[src/rtl/sram_scan_master.sv]
// rtl/sram_scan_master.sv - parallel SRAM request to GPIO scan-chain initiator
module sram_scan_master #(
  parameter int ADDR_WIDTH  = 16,
  parameter int DATA_WIDTH  = 32,
  parameter int WMASK_WIDTH = 4,
  parameter int CLK_DIV     = 2
) (
  input  logic                   wb_clk_i,
  input  logic                   wb_rst_i,
  input  logic                   req_valid,
  output logic                   req_ready,
  input  logic [ADDR_WIDTH-1:0]  req_addr,
  input  logic [DATA_WIDTH-1:0]  req_wdata,
  input  logic [WMASK_WIDTH-1:0] req_wmask,
  input  logic                   req_web,
  output logic                   rsp_valid,
  output logic [DATA_WIDTH-1:0]  rsp_rdata,
  output logic                   gpio_clk,
  output logic                   gpio_in,
  output logic                   gpio_scan,
  output logic                   gpio_sram_load,
  output logic                   global_csb,
  input  logic                   gpio_out
);
  localparam int PKT_W = ADDR_WIDTH + DATA_WIDTH + WMASK_WIDTH + 2;
  localparam int RX_W  = DATA_WIDTH + WMASK_WIDTH + 2;
  localparam int CNT_W = $clog2(2 * CLK_DIV);
  localparam int BIT_W = $clog2(PKT_W);

  localparam logic [CNT_W-1:0] CNT_LAST   = CNT_W'(2 * CLK_DIV - 1);
  localparam logic [CNT_W-1:0] CNT_RISE   = CNT_W'(CLK_DIV);
  localparam logic [CNT_W-1:0] CNT_SAMPLE = CNT_W'(CLK_DIV - 1);
  localparam logic [BIT_W-1:0] BITS_PKT   = BIT_W'(PKT_W - 1);
  localparam logic [BIT_W-1:0] BITS_LOAD  = BIT_W'(1);

  typedef enum logic [2:0] {
    S_IDLE,
    S_SHIFT_IN,
    S_LOAD,
    S_SHIFT_OUT,
    S_DONE
  } state_t;

  state_t           state;
  logic [CNT_W-1:0] cnt;
  logic [CNT_W-1:0] cnt_nxt;
  logic [BIT_W-1:0] bits;
  logic [PKT_W-1:0] tx;
  logic [PKT_W-1:0] req_pkt;
  logic [RX_W-1:0]  rx;
  logic             is_read;
  logic             ready_q;
  logic             period_end;
  logic             clk_nxt;

  assign req_pkt    = {req_addr, req_wdata, 1'b0, req_web, req_wmask};
  assign req_ready  = ready_q & ~wb_rst_i;
  assign period_end = (cnt == CNT_LAST);
  assign cnt_nxt    = period_end ? '0 : cnt + CNT_W'(1);
  // gpio_clk is registered from the next phase position so it never glitches
  assign clk_nxt    = (cnt_nxt >= CNT_RISE);

  always_ff @(posedge wb_clk_i) begin
    if (wb_rst_i) begin
      state          <= S_IDLE;
      cnt            <= '0;
      bits           <= '0;
      tx             <= '0;
      rx             <= '0;
      is_read        <= 1'b0;
      ready_q        <= 1'b0;
      rsp_valid      <= 1'b0;
      rsp_rdata      <= '0;
      gpio_clk       <= 1'b0;
      gpio_in        <= 1'b0;
      gpio_scan      <= 1'b0;
      gpio_sram_load <= 1'b0;
      global_csb     <= 1'b1;
    end else begin
      rsp_valid <= 1'b0;
      case (state)
        S_IDLE: begin
          ready_q <= 1'b1;
          if (req_valid && req_ready) begin
            ready_q    <= 1'b0;
            state      <= S_SHIFT_IN;
            cnt        <= '0;
            bits       <= '0;
            tx         <= req_pkt << 1;
            gpio_in    <= req_pkt[PKT_W-1];
            gpio_scan  <= 1'b1;
            global_csb <= 1'b0;
            is_read    <= req_web;
          end
        end
        S_SHIFT_IN: begin
          cnt      <= cnt_nxt;
          gpio_clk <= clk_nxt;
          if (period_end) begin
            if (bits == BITS_PKT) begin
              state          <= S_LOAD;
              bits           <= '0;
              gpio_scan      <= 1'b0;
              gpio_in        <= 1'b0;
              gpio_sram_load <= 1'b1;
            end else begin
              bits    <= bits + BIT_W'(1);
              gpio_in <= tx[PKT_W-1];
              tx      <= tx << 1;
            end
          end
        end
        S_LOAD: begin
          cnt      <= cnt_nxt;
          gpio_clk <= clk_nxt;
          if (period_end) begin
            if (bits == BITS_LOAD) begin
              bits           <= '0;
              gpio_sram_load <= 1'b0;
              if (is_read) begin
                state     <= S_SHIFT_OUT;
                gpio_scan <= 1'b1;
              end else begin
                state     <= S_DONE;
                rsp_valid <= 1'b1;
                rsp_rdata <= '0;
              end
            end else begin
              bits <= bits + BIT_W'(1);
            end
          end
        end
        S_SHIFT_OUT: begin
          cnt      <= cnt_nxt;
          gpio_clk <= clk_nxt;
          // sample just before the chip shifts on the coming rising edge
          if (cnt == CNT_SAMPLE) begin
            rx <= {rx[RX_W-2:0], gpio_out};
          end
          if (period_end) begin
            if (bits == BITS_PKT) begin
              state     <= S_DONE;
              gpio_scan <= 1'b0;
              rsp_valid <= 1'b1;
              rsp_rdata <= rx[RX_W-1 -: DATA_WIDTH];
            end else begin
              bits <= bits + BIT_W'(1);
            end
          end
        end
        S_DONE: begin
          state      <= S_IDLE;
          cnt        <= '0;
          gpio_clk   <= 1'b0;
          global_csb <= 1'b1;
          ready_q    <= 1'b1;
        end
        default: begin
          state <= S_IDLE;
        end
      endcase
    end
  end
endmodule
[config.mk]
export PLATFORM = asap7
export DESIGN_NAME = sram_scan_master
export DESIGN_NICKNAME = d
export VERILOG_FILES = /design/src/rtl/sram_scan_master.sv
export SDC_FILE = /design/constraint.sdc
export NUM_CORES = 1
export LEC_CHECK = 0
export CAP_MARGIN = 20
export CORE_AREA = 1 1 13.1 19.3
export CORNER = BC
export CTS_CLUSTER_DIAMETER = 5
export CTS_CLUSTER_SIZE = 20
export DETAILED_ROUTE_END_ITERATION = 6
export DIE_AREA = 0 0 14.1 20.3
export DONT_BUFFER_PORTS = 1
export GPL_ROUTABILITY_DRIVEN = 0
export GPL_TIMING_DRIVEN = 1
export PLACE_DENSITY_LB_ADDON = 0.12
export SLEW_MARGIN = 15
export SYNTH_ARGS = -nofsm -noshare
export SYNTH_HDL_FRONTEND = slang
export SYNTH_SLANG_ARGS = --single-unit
[constraint.sdc]
# times in ps, capacitances in fF
create_clock -name wb_clk_i -period 210 [get_ports wb_clk_i]
set_clock_uncertainty 10 [all_clocks]
set_input_delay 42 -clock wb_clk_i [delete_from_list [all_inputs] [get_ports wb_clk_i]]
set_output_delay 42 -clock wb_clk_i [all_outputs]
set_load 3 [all_outputs]
* Yosys cells after proc, flatten, opt, wreduce, memory -nomap -nowiden
Cells that the tools add are included.
** Storage, ports and cells
- Logic and storage cells :: 120
- Input bits :: 57
- Register bits :: 143
- Output and inout bits :: 39
** Cells by class
- Bitwise gates (word level) :: 2
- Multiplexer cells :: 57
- $lt $le $gt $ge :: 1
- Add/subtract/negate cells :: 2
- Equality and inequality tests :: 21
- Reduce and logical (&&, ||, !) cells :: 23
** Operators with widths (count)
- two-way mux 54 bit :: 3
- two-way mux 32 bit :: 5
- case mux 54 bit (2 select lines) :: 1
- case mux 32 bit (2 select lines) :: 1
- two-way mux 6 bit :: 7
- two-way mux 3 bit :: 8
- case mux 6 bit (4 select lines) :: 1
- inequality test 2 bit (second input constant) :: 11
- two-way mux 1 bit :: 20
- AND reduction 7 bit :: 2
- case mux 1 bit (2 select lines) :: 6
- case mux 3 bit (4 select lines) :: 1
- AND reduction 6 bit :: 2
- nonzero test 2 bit :: 5
- AND reduction 2 bit :: 4
- adder 6 x 1 -> 6 bit (second input constant) :: 1
- equality test 3 x 2 -> 1 bit (second input constant) :: 2
- equality test 6 x 1 -> 1 bit (second input constant) :: 1
- equality test 6 bit (second input constant) :: 1
- case mux 2 bit (3 select lines) :: 1
- nonzero test 3 bit :: 2
- AND reduction 5 bit :: 1
- two-way mux 2 bit :: 2
- inequality test 2 x 1 -> 1 bit (second input constant) :: 2
- other kinds (16) :: 16

* Longest topological paths before layout
Gate-level depths: netlist of run 1.
- Depth in word-level cells :: 5
- Mapped depth :: 8
- Gate-level depth less buffers :: 5

* Worst setup path after synthesis of run 1
OpenSTA, ideal clock, no wires.
- Path type :: reg2reg
- Start :: reg state[1]
- End :: reg bits[5]
- Path buffers :: 1
- Cell stages (with the launch flop) :: 7
- Required time :: 186.0 ps
- Slack :: -3.6 ps
- Arrival :: 189.6 ps
- Setup time :: 14.0 ps
- Period minus slack after synthesis :: 213.6 ps
- Cells stage by stage :: DFFHQNx1 -> BUFx4f -> AND2x4 -> OR4x1 -> AO221x1 -> OR4x1 -> AOI21x1
** Between the ends
- Cells in the longest elaborated chain, start to end :: 3
- Elaborated cells between the ends (all ways) :: 12
- Classes of those cells :: eq/ne: 8; mux: 1; reduce/logical: 3
** RTL lines
- start, declared :: RTL line 44 : state_t state;
- start signal, assigned :: RTL line 65 : state <= S_IDLE;
- start signal, assigned :: RTL line 86 : state <= S_SHIFT_IN;
- start signal, assigned :: RTL line 101 : state <= S_LOAD;
- equality test 3 x 2 -> 1 bit, or another cell as far along :: RTL line 81 : case (state)
- nonzero test 4 bit (no source line) / inequality test 2 bit (equally long branches)
- AND reduction 6 bit (no source line)
- end signal, assigned :: RTL line 107 : bits <= bits + BIT_W'(1);
- end signal, assigned :: RTL line 129 : bits <= bits + BIT_W'(1);
- end signal, assigned :: RTL line 147 : bits <= bits + BIT_W'(1);
- end, declared :: RTL line 47 : logic [BIT_W-1:0] bits;
Parallel ways exist; a longest one is shown, timed or not.
A chain may end at the register's enable or synchronous reset.

* Final worst setup path of run 1
- Start :: reg state[0]
- End :: reg bits[1]
Same word-level chain as after synthesis.

==> metrics.md, run 1 <==
| Metric | Value |
|---|---|
| Setup tns final | 0 ps |
| Iter 0 DRT Violations | 181 |
| CTS tree | built |
| Clk sink count | 142 |
| Peak VDD IR | 8770 uV |
| Worst-path cell chain | BUFx3 -> AND2x4 -> OR4x1 -> BUFx3 -> NAND2x1 -> AOI21x1 -> OA211x2 |
| Syn_nets | 879 |
| Status | finished, final reports clean |
| Top Ports | 96 |
| Filler Cell Count | 1119 |
| Vias in the first global route | 7326 |
| Setup-failing EPs final | 0 |
| R2R Setup Slk | 0.7 ps |
| Grt ovf | 0 |
| CP dominant cell by count | BUFx3 |
| Syn Area/Cell | 0.131 um2 |
| Most common cell after layout, fill and taps aside | DFFHQNx1 |
| Reg2Reg Depth | 7 |
| Routed WL per cell | 2.03 um |
| Xor/xnor share of the synthesized area | 0.446% |
| Main combinational cell family by area after synthesis | simple AND/OR/NAND/NOR gates |
| Unrepaired setup endpoints after global routing | true |
| Worst-margin pin slew | 228 ps |
| Crit share post-route | 99.7% |
| Final WL | 2090 um |
| Total core area | 218 um2 |
| CP top delay family | simple AND/OR/NAND/NOR gates |
| DP Wirelength | 1380 um |
| Grt peak-use layer | M3 |
| Antenna diodes | 0 |
| Die area | 286 um2 |
| Die span in y | 20.3 um |
| Cell taking the most area after synthesis | DFFHQNx1 |
| Max_slew headroom | 28.9% |
| Worst path max stage delay | 48 ps |
| CTS Buf Count | 17 |
| Comb pwr share | 30.0% |
| Seq/Total Area, Yosys | 38.4% |
| Net Sw Frac | 31.0% |
| Leak | 80.3 nW |
| Hold crit path type | in2reg |
| Pin count of the biggest net entering global routing | 94 |
| Area Growth Syn to Fin | 13.7% |
| Simple-Gate Fraction of Synth Area | 28.0% |
| M4 Usage GRT | 2.93% |
| M2 global-route usage | 18.3% |
| Input/output buffers | 0 |
| CP required | 260 ps |
| Mapped Area | 108 um2 |
| DR DRC count | 0 |
| Area share of the largest cell type after synthesis | 38.4% |
| H-tree lvl count | 4 |
| Worst hold path stage count | 3 |
| Post-route ant nets | 0 |
| Buffer depth of the longest clock path | 2 |
| Root buffer cell | BUFx4 |
| Fin. max-slew vios | 0 |
| Worst-path fanout max | 4 |
| CP max-delay cell | DFFHQNx2 |
| Max-cap violations | 0 |
| Worst path bufs/invs | 2 |
| CP Capture Type | register |
| First-pass GRT wire length | 3420 um |
| Crit path launch type | register |
| Most frequent cells in the layout | DFFHQNx1, NAND2x1, OA211x2, INVx1, NOR2x1 |
| Initial core utilization | 49.5% |
| Clk slew on worst S/H paths | 12 ps |
| Latest clock arrival within the worst-skew pair | 63 ps |
| Internal power | 0.00248 W |
| Worst Slack Setup Final | 0.697 ps |
| Routed via count | 7357 |
| Min Tclk post-route | 209 ps |
| Seq pwr share | 37.9% |
| Die width | 14.1 um |
| Vias per cell | 7.12 |
| Final hold vios | 0 |
| CP Class | reg2reg |
| WP data arrival | 259 ps |
| Clock Power Share | 32.1% |
| Peak Freq | 4.78 GHz |
| P per Cell Area | 29400 nW/um2 |
| Sw Pwr | 0.00112 W |
| Synth cell types | 38 |
| Pre-antenna DRT Iters | 4 |
| Post-synthesis compound-gate area fraction | 23.2% |
| Yosys warns | 1 |
| Synth Instances | 822 |
| Synth top area cells | DFFHQNx1, AOI211x1, NAND2x1, OA211x2, NOR2x1 |
| Layout cell share with drive strength beyond 1 | 31.4% |
| Global Route Usage Sum | 9.09% |
| Area share of fa/ha/maj cells after synthesis | 0% |
| Synth Register Bits | 142 |
| Standard-cell rows | 67 |
| Critical path depth | 7 |
| Final net count | 946 |
| M3 Track Usage GR | 19.7% |
| Post-place setup slack | -4.05 ps |
area by class of cell:
type | instances | area (um2) | share of cell area, %
Multi-Input combinational cell | 525 | 56.0 | 45.6
Sequential cell | 142 | 41.4 | 33.8
Clock buffer | 25 | 5.37 | 4.38
Clock inverter | 5 | 0.437 | 0.357
Tap cell | 134 | 3.91 | 3.19
Inverter | 72 | 3.18 | 2.59
Timing Repair Buffer | 131 | 12.3 | 10.0
cells in the mapped netlist, drive strengths merged:
cell type	count
OA211	77
AO21	42
OR4	6
NOR2	70
OR3	60
INV	72
AND4	60
OAI21	3
XNOR2	3
AO221	3
AND5	2
AOI21	7
AO32	1
AOI211	52
OA22	1
AOI22	1
OAI22	1
AO22	1
NAND3	2
AND2	6
AND3	7
BUF	83
OR5	2
OR2	6
NAND2	104
AOI221	1
OA21	7
DFFHQN	142
state kept, by name, indices dropped and copies added, names as in the netlist, 2 cells and up:
name / flops
cnt: 2
bits: 6
state: 3
rsp_rdata: 32
tx: 53
rx: 38
stage by stage:
step | cells | hold slack (ps) | power [W] | utilization (%) | cell area [um2]
2_1_floorplan | 822 | 28.3 | 0.00232 | - | 108
3_3_place_gp | 934 | 29.8 | 0.00239 | 50.9 | 111
3_5_place_dp | 934 | 29.6 | 0.00240 | 50.9 | 111
4_1_cts | 1027 | 2.82 | 0.00360 | 55.8 | 122
5_1_grt | 1034 | 2.43 | 0.00370 | 56.3 | 123
6_report | 1034 | 3.75 | 0.00360 | 56.3 | 123
tightest hold or removal path, cell delays in order:
cell	delay [ps]
BUFx2	12
INVx1	17
AND3x1	16
kinds of logic (layout without fill, tap and decap cells):
| family | after synthesis | count (layout) |
|---|---|---|
| buffers and inverters | 155 | 233 |
| AOI/OAI and AO/OA | 197 | 197 |
| and+or+nand+nor | 325 | 325 |
| DFF | 142 | 142 |
| xor gates and xnor gates | 3 | 3 |
power by group through the flow:
stage,Combinational [W],Sequential [W],Clock [W]
CTS,0.00106,0.00137,0.00117
detailed placement,0.000998,0.00140,0
finish,0.00108,0.00137,0.00116
global placement,0.000990,0.00140,0
global route,0.00113,0.00137,0.00120
floorplan,0.000940,0.00138,0
routing by layer:
| layer | wire (um) | up-vias |
|---|---|---|
| M4 | 143 | 66 |
| M2 | 770 | 3970 |
| M5 | 71 | 0 |
| M1 | - | 3007 |
| M3 | 1110 | 314 |
| M7 | 0 | - |
| M6 | 0 | 0 |
timing repair:
action	4_1_cts	5_1_grt
hold endpoints to repair	96	0
hold buffers	60	0
setup buffers	3	6
pin swaps	2	4
endpoints found under the setup margin	3	79
gates cloned	0	1
final timing paths:
check	start	endpoint
hold reg to reg	tx[52]$_SDFFE_PP0P_	tx[52]$_SDFFE_PP0P_
setup reg to reg	state[0]$_SDFFE_PP0P_	bits[1]$_SDFFE_PP0P_
setup / recovery	state[0]$_SDFFE_PP0P_	bits[1]$_SDFFE_PP0P_
hold / removal	wb_rst_i	cnt[1]$_SDFFE_PP0P_
No activity file was read; power rests on OpenSTA's default activity.
==> run 2, diff against run 1 <==
GPL_TIMING_DRIVEN = 0   (was 1)
==> run 2 against run 1 <==
The flow now finishes with violations (setup timing). Register-to-register slack worse by 7 ps. Power up 7.0%. Worst hold slack better by 0.26 ps. Largest power group unchanged.
==> metrics.md, run 2 (synthesis results as in run 1) <==
| Metric | Value |
|---|---|
| CP dominant cell by count | BUFx6f |
| Final hold vios | 0 |
| DP Area | 112 um2 |
| Iter 0 DRT Violations | 128 |
| H-tree lvl count | 4 |
| Initial core utilization | 49.5% |
| Fin. max-slew vios | 0 |
| WP data arrival | 265 ps |
| Vias in the first global route | 7553 |
| Vias per cell | 7.14 |
| CP required | 258 ps |
| Cell area after layout | 129 um2 |
| Failing checks | setup timing |
| Unrepaired setup endpoints after global routing | true |
| CP Class | reg2reg |
| Most frequent cells in the layout | DFFHQNx1, NAND2x1, BUFx2, OA211x2, NOR2x1 |
| CTS Buf Count | 17 |
| Worst path max stage delay | 44 ps |
| Standard-cell rows | 67 |
| Crit share post-route | 103% |
| Filler Cell Count | 1180 |
| CP Capture Type | register |
| Worst-path fanout max | 7 |
| Area Growth Syn to Fin | 19.7% |
| Most common cell after layout, fill and taps aside | DFFHQNx1 |
| Register area | 41.4 um2 |
| Top Ports | 96 |
| Antenna diodes | 0 |
| CP max-delay cell | DFFHQNx1 |
| Routed WL per cell | 2.09 um |
| First-pass GRT wire length | 3540 um |
| Die span in y | 20.3 um |
| Leak | 89.6 nW |
| Layout cell share with drive strength beyond 1 | 35.8% |
| Worst path bufs/invs | 3 |
| Global Route Usage Sum | 9.55% |
| Util after Layout | 59.3% |
| Max reg flops | 53 |
| Die area | 286 um2 |
| Registers with the most flip-flops | tx (53), rx (38), rsp_rdata (32) |
| Worst-path cell chain | OR2x2 -> OR5x1 -> AO21x2 -> BUFx6f -> NAND2x2 -> BUFx6f -> BUFx6f -> AOI211x1 |
| Peak VDD IR | 8350 uV |
| CTS tree | built |
| DR DRC count | 0 |
| Latest clock arrival within the worst-skew pair | 64 ps |
| DRT M2 WL | 791 um |
| Crit path launch type | register |
| Critical path depth | 8 |
| Grt ovf | 0 |
| Routed wl M3 | 1260 um |
| Multi-input gate area | 56.2 um2 |
| Status | finished with violations |
| Total core area | 218 um2 |
| Max_slew headroom | 83.5% |
| Worst Slack Setup Final | -6.74 ps |
| Setup-failing EPs final | 63 |
| Routed via count | 7756 |
| Register with the highest flop count | tx |
| Max-cap violations | 0 |
| Pre-antenna DRT Iters | 4 |
| R2R Setup Slk | -7 ps |
| CP top delay family | simple AND/OR/NAND/NOR gates |
| Buffer depth of the longest clock path | 2 |
| Worst-margin pin slew | 52.9 ps |
| Final net count | 998 |
| Setup tns final | -247 ps |
| P per Cell Area | 29900 nW/um2 |
| DP Wirelength | 1570 um |
| Clk slew on worst S/H paths | 12 ps |
| M4 WL post-DR | 154 um |
| Final WL | 2270 um |
| Final hold slack | 4.01 ps |
| Input/output buffers | 0 |
| Pin count of the biggest net entering global routing | 17 |
| Root buffer cell | BUFx4 |
| Die width | 14.1 um |
| Hold crit path type | in2reg |
| Min Tclk post-route | 217 ps |
| Clk sink count | 142 |
| Peak Freq | 4.61 GHz |
| Worst hold path stage count | 3 |
| Reg2Reg Depth | 8 |
| Post-route ant nets | 0 |
[run 2: cell count changes in the layout (fill, tap and decap cells not counted), sizes merged]
cell  before  now
BUF      156  208
[run 2: worst reg2reg max path: cells and delay by family, from the launching register on]
family	cells	stage delay, ps
AO/OA/AOI/OAI	2	39
buffers and inverters	3	52
flip-flops	1	44
AND/OR/NAND/NOR	3	67
[run 2: path summary, 6_finish.rpt]
path,end,from
setup / recovery,tx[9]$_SDFFE_PP0P_,bits[5]$_SDFFE_PP0P_
hold / removal,is_read$_SDFFE_PP0P_,req_web
setup reg to reg,tx[9]$_SDFFE_PP0P_,bits[5]$_SDFFE_PP0P_
hold reg to reg,tx[51]$_SDFFE_PP0P_,tx[51]$_SDFFE_PP0P_
[run 2: report_power, final]
group / internal [W] / total (W) / leakage, nW / switching [W]
Combinational: 0.000617 / 0.00127 / 60.5 / 0.000657
Clock: 0.000785 / 0.00121 / 5.81 / 0.000428
Sequential: 0.00127 / 0.00137 / 23.3 / 0.0000952
[run 2: through the flow]
step | cells | power [W] | setup WS, ps
after floorplan | 822 | 0.00232 | 2.00
after global placement | 956 | 0.00242 | -15.3
after detailed placement | 956 | 0.00243 | -18.1
after CTS | 1058 | 0.00371 | -4.97
after global routing | 1086 | 0.00395 | -13.9
final | 1086 | 0.00385 | -6.74
[run 2: routing by layer]
metal	up-vias	global-route usage (%)	part of all wire (%)
M7	-	0	0
M6	0	0	0
M5	0	2.73	2.9
M4	68	3.09	6.8
M3	357	21.8	55
M2	4220	18.3	35
M1	3111	-	-
[run 2: repair_timing]
item                                    CTS  global route
gates resized for setup                  33            49
endpoints found under the setup margin  107           113
setup buffers                            11            19
gates cloned                              4             9
pin swaps                                31            22
endpoints found under the hold margin    55             1
hold buffers                             57             1
[run 2: final cells by class]
| type | instances | area share [%] |
|---|---|---|
| multi-input combinational | 525 | 43.5 |
| sequential | 142 | 32.1 |
| clock buffer | 25 | 4.40 |
| timing repair buffer | 101 | 6.94 |
| inverter | 72 | 2.51 |
| clock inverter | 5 | 0.305 |
| tap | 134 | 3.03 |
| buffer | 82 | 7.19 |
==> run 3, diff against run 2 <==
ABC_AREA = 1   (was unset)
CORE_AREA = 1 1 13 19.2   (was 1 1 13.1 19.3)
DIE_AREA = 0 0 14 20.2   (was 0 0 14.1 20.3)
==> run 3 against run 2 <==
The flow still finishes with violations (setup timing). Final area grew 1.3%. Sequential power grew 29%. Via count shrank 3.1%. Clock-buffer cell count grew 1. Sequential cell count is the same. Sequential share of layout area shrank 0.37 points. Wire length shrank 6.6%. Worst hold slack lost 1.1 ps. Power grew 33%. Clock power shrank 7%. Register-to-register slack is essentially flat. Highest routed layer unchanged.
==> metrics.md, run 3 <==
| Metric | Value |
|---|---|
| Status | finished with violations |
| Failing checks | setup timing |
| Area share of the largest cell type after synthesis | 39.1% |
| Worst-path fanout max | 6 |
| DR DRC count | 0 |
| Setup-failing EPs final | 57 |
| Leak | 84.1 nW |
| P per Cell Area | 39200 nW/um2 |
| First-pass GRT wire length | 3430 um |
| Max-cap violations | 0 |
| Post-route ant nets | 0 |
| Worst-path cell chain | INVx4 -> NAND2x2 -> AO21x1 -> NOR2x1 -> NAND2x2 -> BUFx6f -> BUFx6f -> AO21x1 -> NOR2x1 |
| Filler Cell Count | 1132 |
| Routed WL per cell | 1.82 um |
| Fin. max-slew vios | 0 |
| Min Tclk post-route | 216 ps |
| Total core area | 216 um2 |
| Final hold slack | 2.93 ps |
| Critical path depth | 9 |
| Registers with the most flip-flops | tx (53), rx (38), rsp_rdata (32) |
| Multi-input gate area | 55.1 um2 |
| Cell area after layout | 131 um2 |
| CP Capture Type | register |
| Peak Freq | 4.63 GHz |
| CTS tree | built |
| Post-place setup slack | -18.4 ps |
| DP Wirelength | 1490 um |
| Clk sink count | 142 |
| H-tree lvl count | 4 |
| Input/output buffers | 0 |
| Final net count | 1079 |
| Die width | 14 um |
| Worst Slack Setup Final | -6.05 ps |
| Most common cell after layout, fill and taps aside | NOR2x1 |
| Reg2Reg Depth | 9 |
| Layout cell share with drive strength beyond 1 | 31.9% |
| Peak VDD IR | 12400 uV |
| CTS Buf Count | 17 |
| Die area | 283 um2 |
| Area Growth Syn to Fin | 23.6% |
| Top_reg_cell synth | DFFHQNx1 |
| Yosys warns | 1 |
| Top Ports | 96 |
| M4 WL post-DR | 134 um |
| CP max-delay cell | DFFHQNx2 |
| Clk slew on worst S/H paths | 12 ps |
| Worst path bufs/invs | 3 |
| Final WL | 2120 um |
| Most frequent cells in the layout | NOR2x1, BUFx2, DFFHQNx1, INVx1, AO21x1 |
| Root buffer cell | BUFx4 |
| Worst-margin pin slew | 59.2 ps |
| Unrepaired setup endpoints after global routing | true |
| Syn Area/Cell | 0.125 um2 |
| Crit path launch type | register |
| DRT M2 WL | 747 um |
| Iter 0 DRT Violations | 72 |
| Synth Register Bits | 142 |
| Antenna diodes | 0 |
| Final hold vios | 0 |
| WP data arrival | 259 ps |
| Pin count of the biggest net entering global routing | 17 |
| Max_slew headroom | 81.5% |
| Routed wl M3 | 1180 um |
| Crit share post-route | 103% |
| Synth Instances | 849 |
| Latest clock arrival within the worst-skew pair | 63 ps |
| Setup tns final | -172 ps |
| Most instantiated cells after synthesis | NOR2x1, DFFHQNx1, INVx1 |
| Synth top area cells | DFFHQNx1, NOR2x1, AO21x1, AOI21x1, OAI21x1 |
| Standard-cell rows | 67 |
| Inst Count DP | 983 |
| Global Route Usage Sum | 9.26% |
| Mapped Area | 106 um2 |
| Register with the highest flop count | tx |
| Worst hold path stage count | 3 |
| Register area | 41.5 um2 |
| Seq/Total Area, Yosys | 39.1% |
| DP Area | 110 um2 |
| Hold crit path type | in2reg |
| Cell taking the most area after synthesis | DFFHQNx1 |
| Die span in y | 20.2 um |
| Max reg flops | 53 |
| Pre-antenna DRT Iters | 4 |
| Syn_nets | 906 |
| Non-filler instance count after layout | 1168 |
| CP required | 253 ps |
| Vias in the first global route | 7339 |
| Buffer depth of the longest clock path | 2 |
| Grt ovf | 0 |
| CP Class | reg2reg |
| Vias per cell | 6.43 |
| Most common cell in the netlist | NOR2x1 |
| CP top delay family | flip-flops |
| Synth cell types | 24 |
| Worst path max stage delay | 53 ps |
| Fraction of registers with async set/reset | 0% |
| Routed via count | 7516 |
| Initial core utilization | 49.0% |
-- run 3: cell families (layout without fill, tap and decap cells) --
| family | Yosys count | count (layout) | synth area share [%] |
|---|---|---|---|
| compound gates | 272 | 272 | 27.3 |
| simple gates | 271 | 273 | 24.0 |
| buf+inv | 163 | 346 | 9.41 |
| flops | 142 | 142 | 39.1 |
| xor+xnor | 1 | 1 | 0.152 |
-- run 3: report_power, final --
part,total (W),switching (W),internal (W)
logic,0.00221,0.00123,0.000987
clock network,0.00113,0.000419,0.000715
registers,0.00177,0.000229,0.00154
-- run 3: worst paths after layout --
| check | to | startpoint | slack [ps] |
|---|---|---|---|
| hold / removal | rx[0]$_SDFFE_PP0P_ | gpio_out | 3 |
| setup reg to reg | rsp_rdata[1]$_SDFFE_PP0P_ | state[1]$_SDFFE_PP0P_ | -6 |
| setup / recovery | rsp_rdata[1]$_SDFFE_PP0P_ | state[1]$_SDFFE_PP0P_ | -6 |
| hold reg to reg | tx[53]$_SDFFE_PP0P_ | tx[53]$_SDFFE_PP0P_ | 26 |
-- run 3: worst min-delay path, cell delays in order --
cell and delay [ps]:
BUFx2 11, OA211x2 21, BUFx2 13
-- run 3: through the flow --
step / power (W) / utilization [%]
detailed placement: 0.00351 / 50.8
finish: 0.00512 / 60.6
CTS: 0.00488 / 58.5
floorplan: 0.00334 / -
global route: 0.00527 / 60.6
global placement: 0.00349 / 50.8
-- run 3: layout make-up --
type / instances / area share, %
Buffer: 62 / 5.52
Clock buffer: 26 / 4.03
Clock inverter: 5 / 0.334
Inverter: 101 / 3.50
Multi-Input combinational cell: 546 / 42.1
Sequential cell: 142 / 31.7
Tap cell: 134 / 2.99
Timing Repair Buffer: 152 / 9.77
-- run 3: metal layers --
metal	track usage (%)	share of wire, %
M2	18.0	35
M7	0	0
M6	0	0
M4	2.88	6.3
M5	2.72	2.7
M3	21.0	56
-- run 3: what timing repair did --
action / in CTS / in global routing
hold endpoints to repair: 58 / 1
cloned: 4 / 10
hold buffers: 110 / 1
setup buffers: 14 / 15
pin swaps: 7 / 32
setup endpoints to repair: 118 / 113
gates resized for setup: 28 / 50
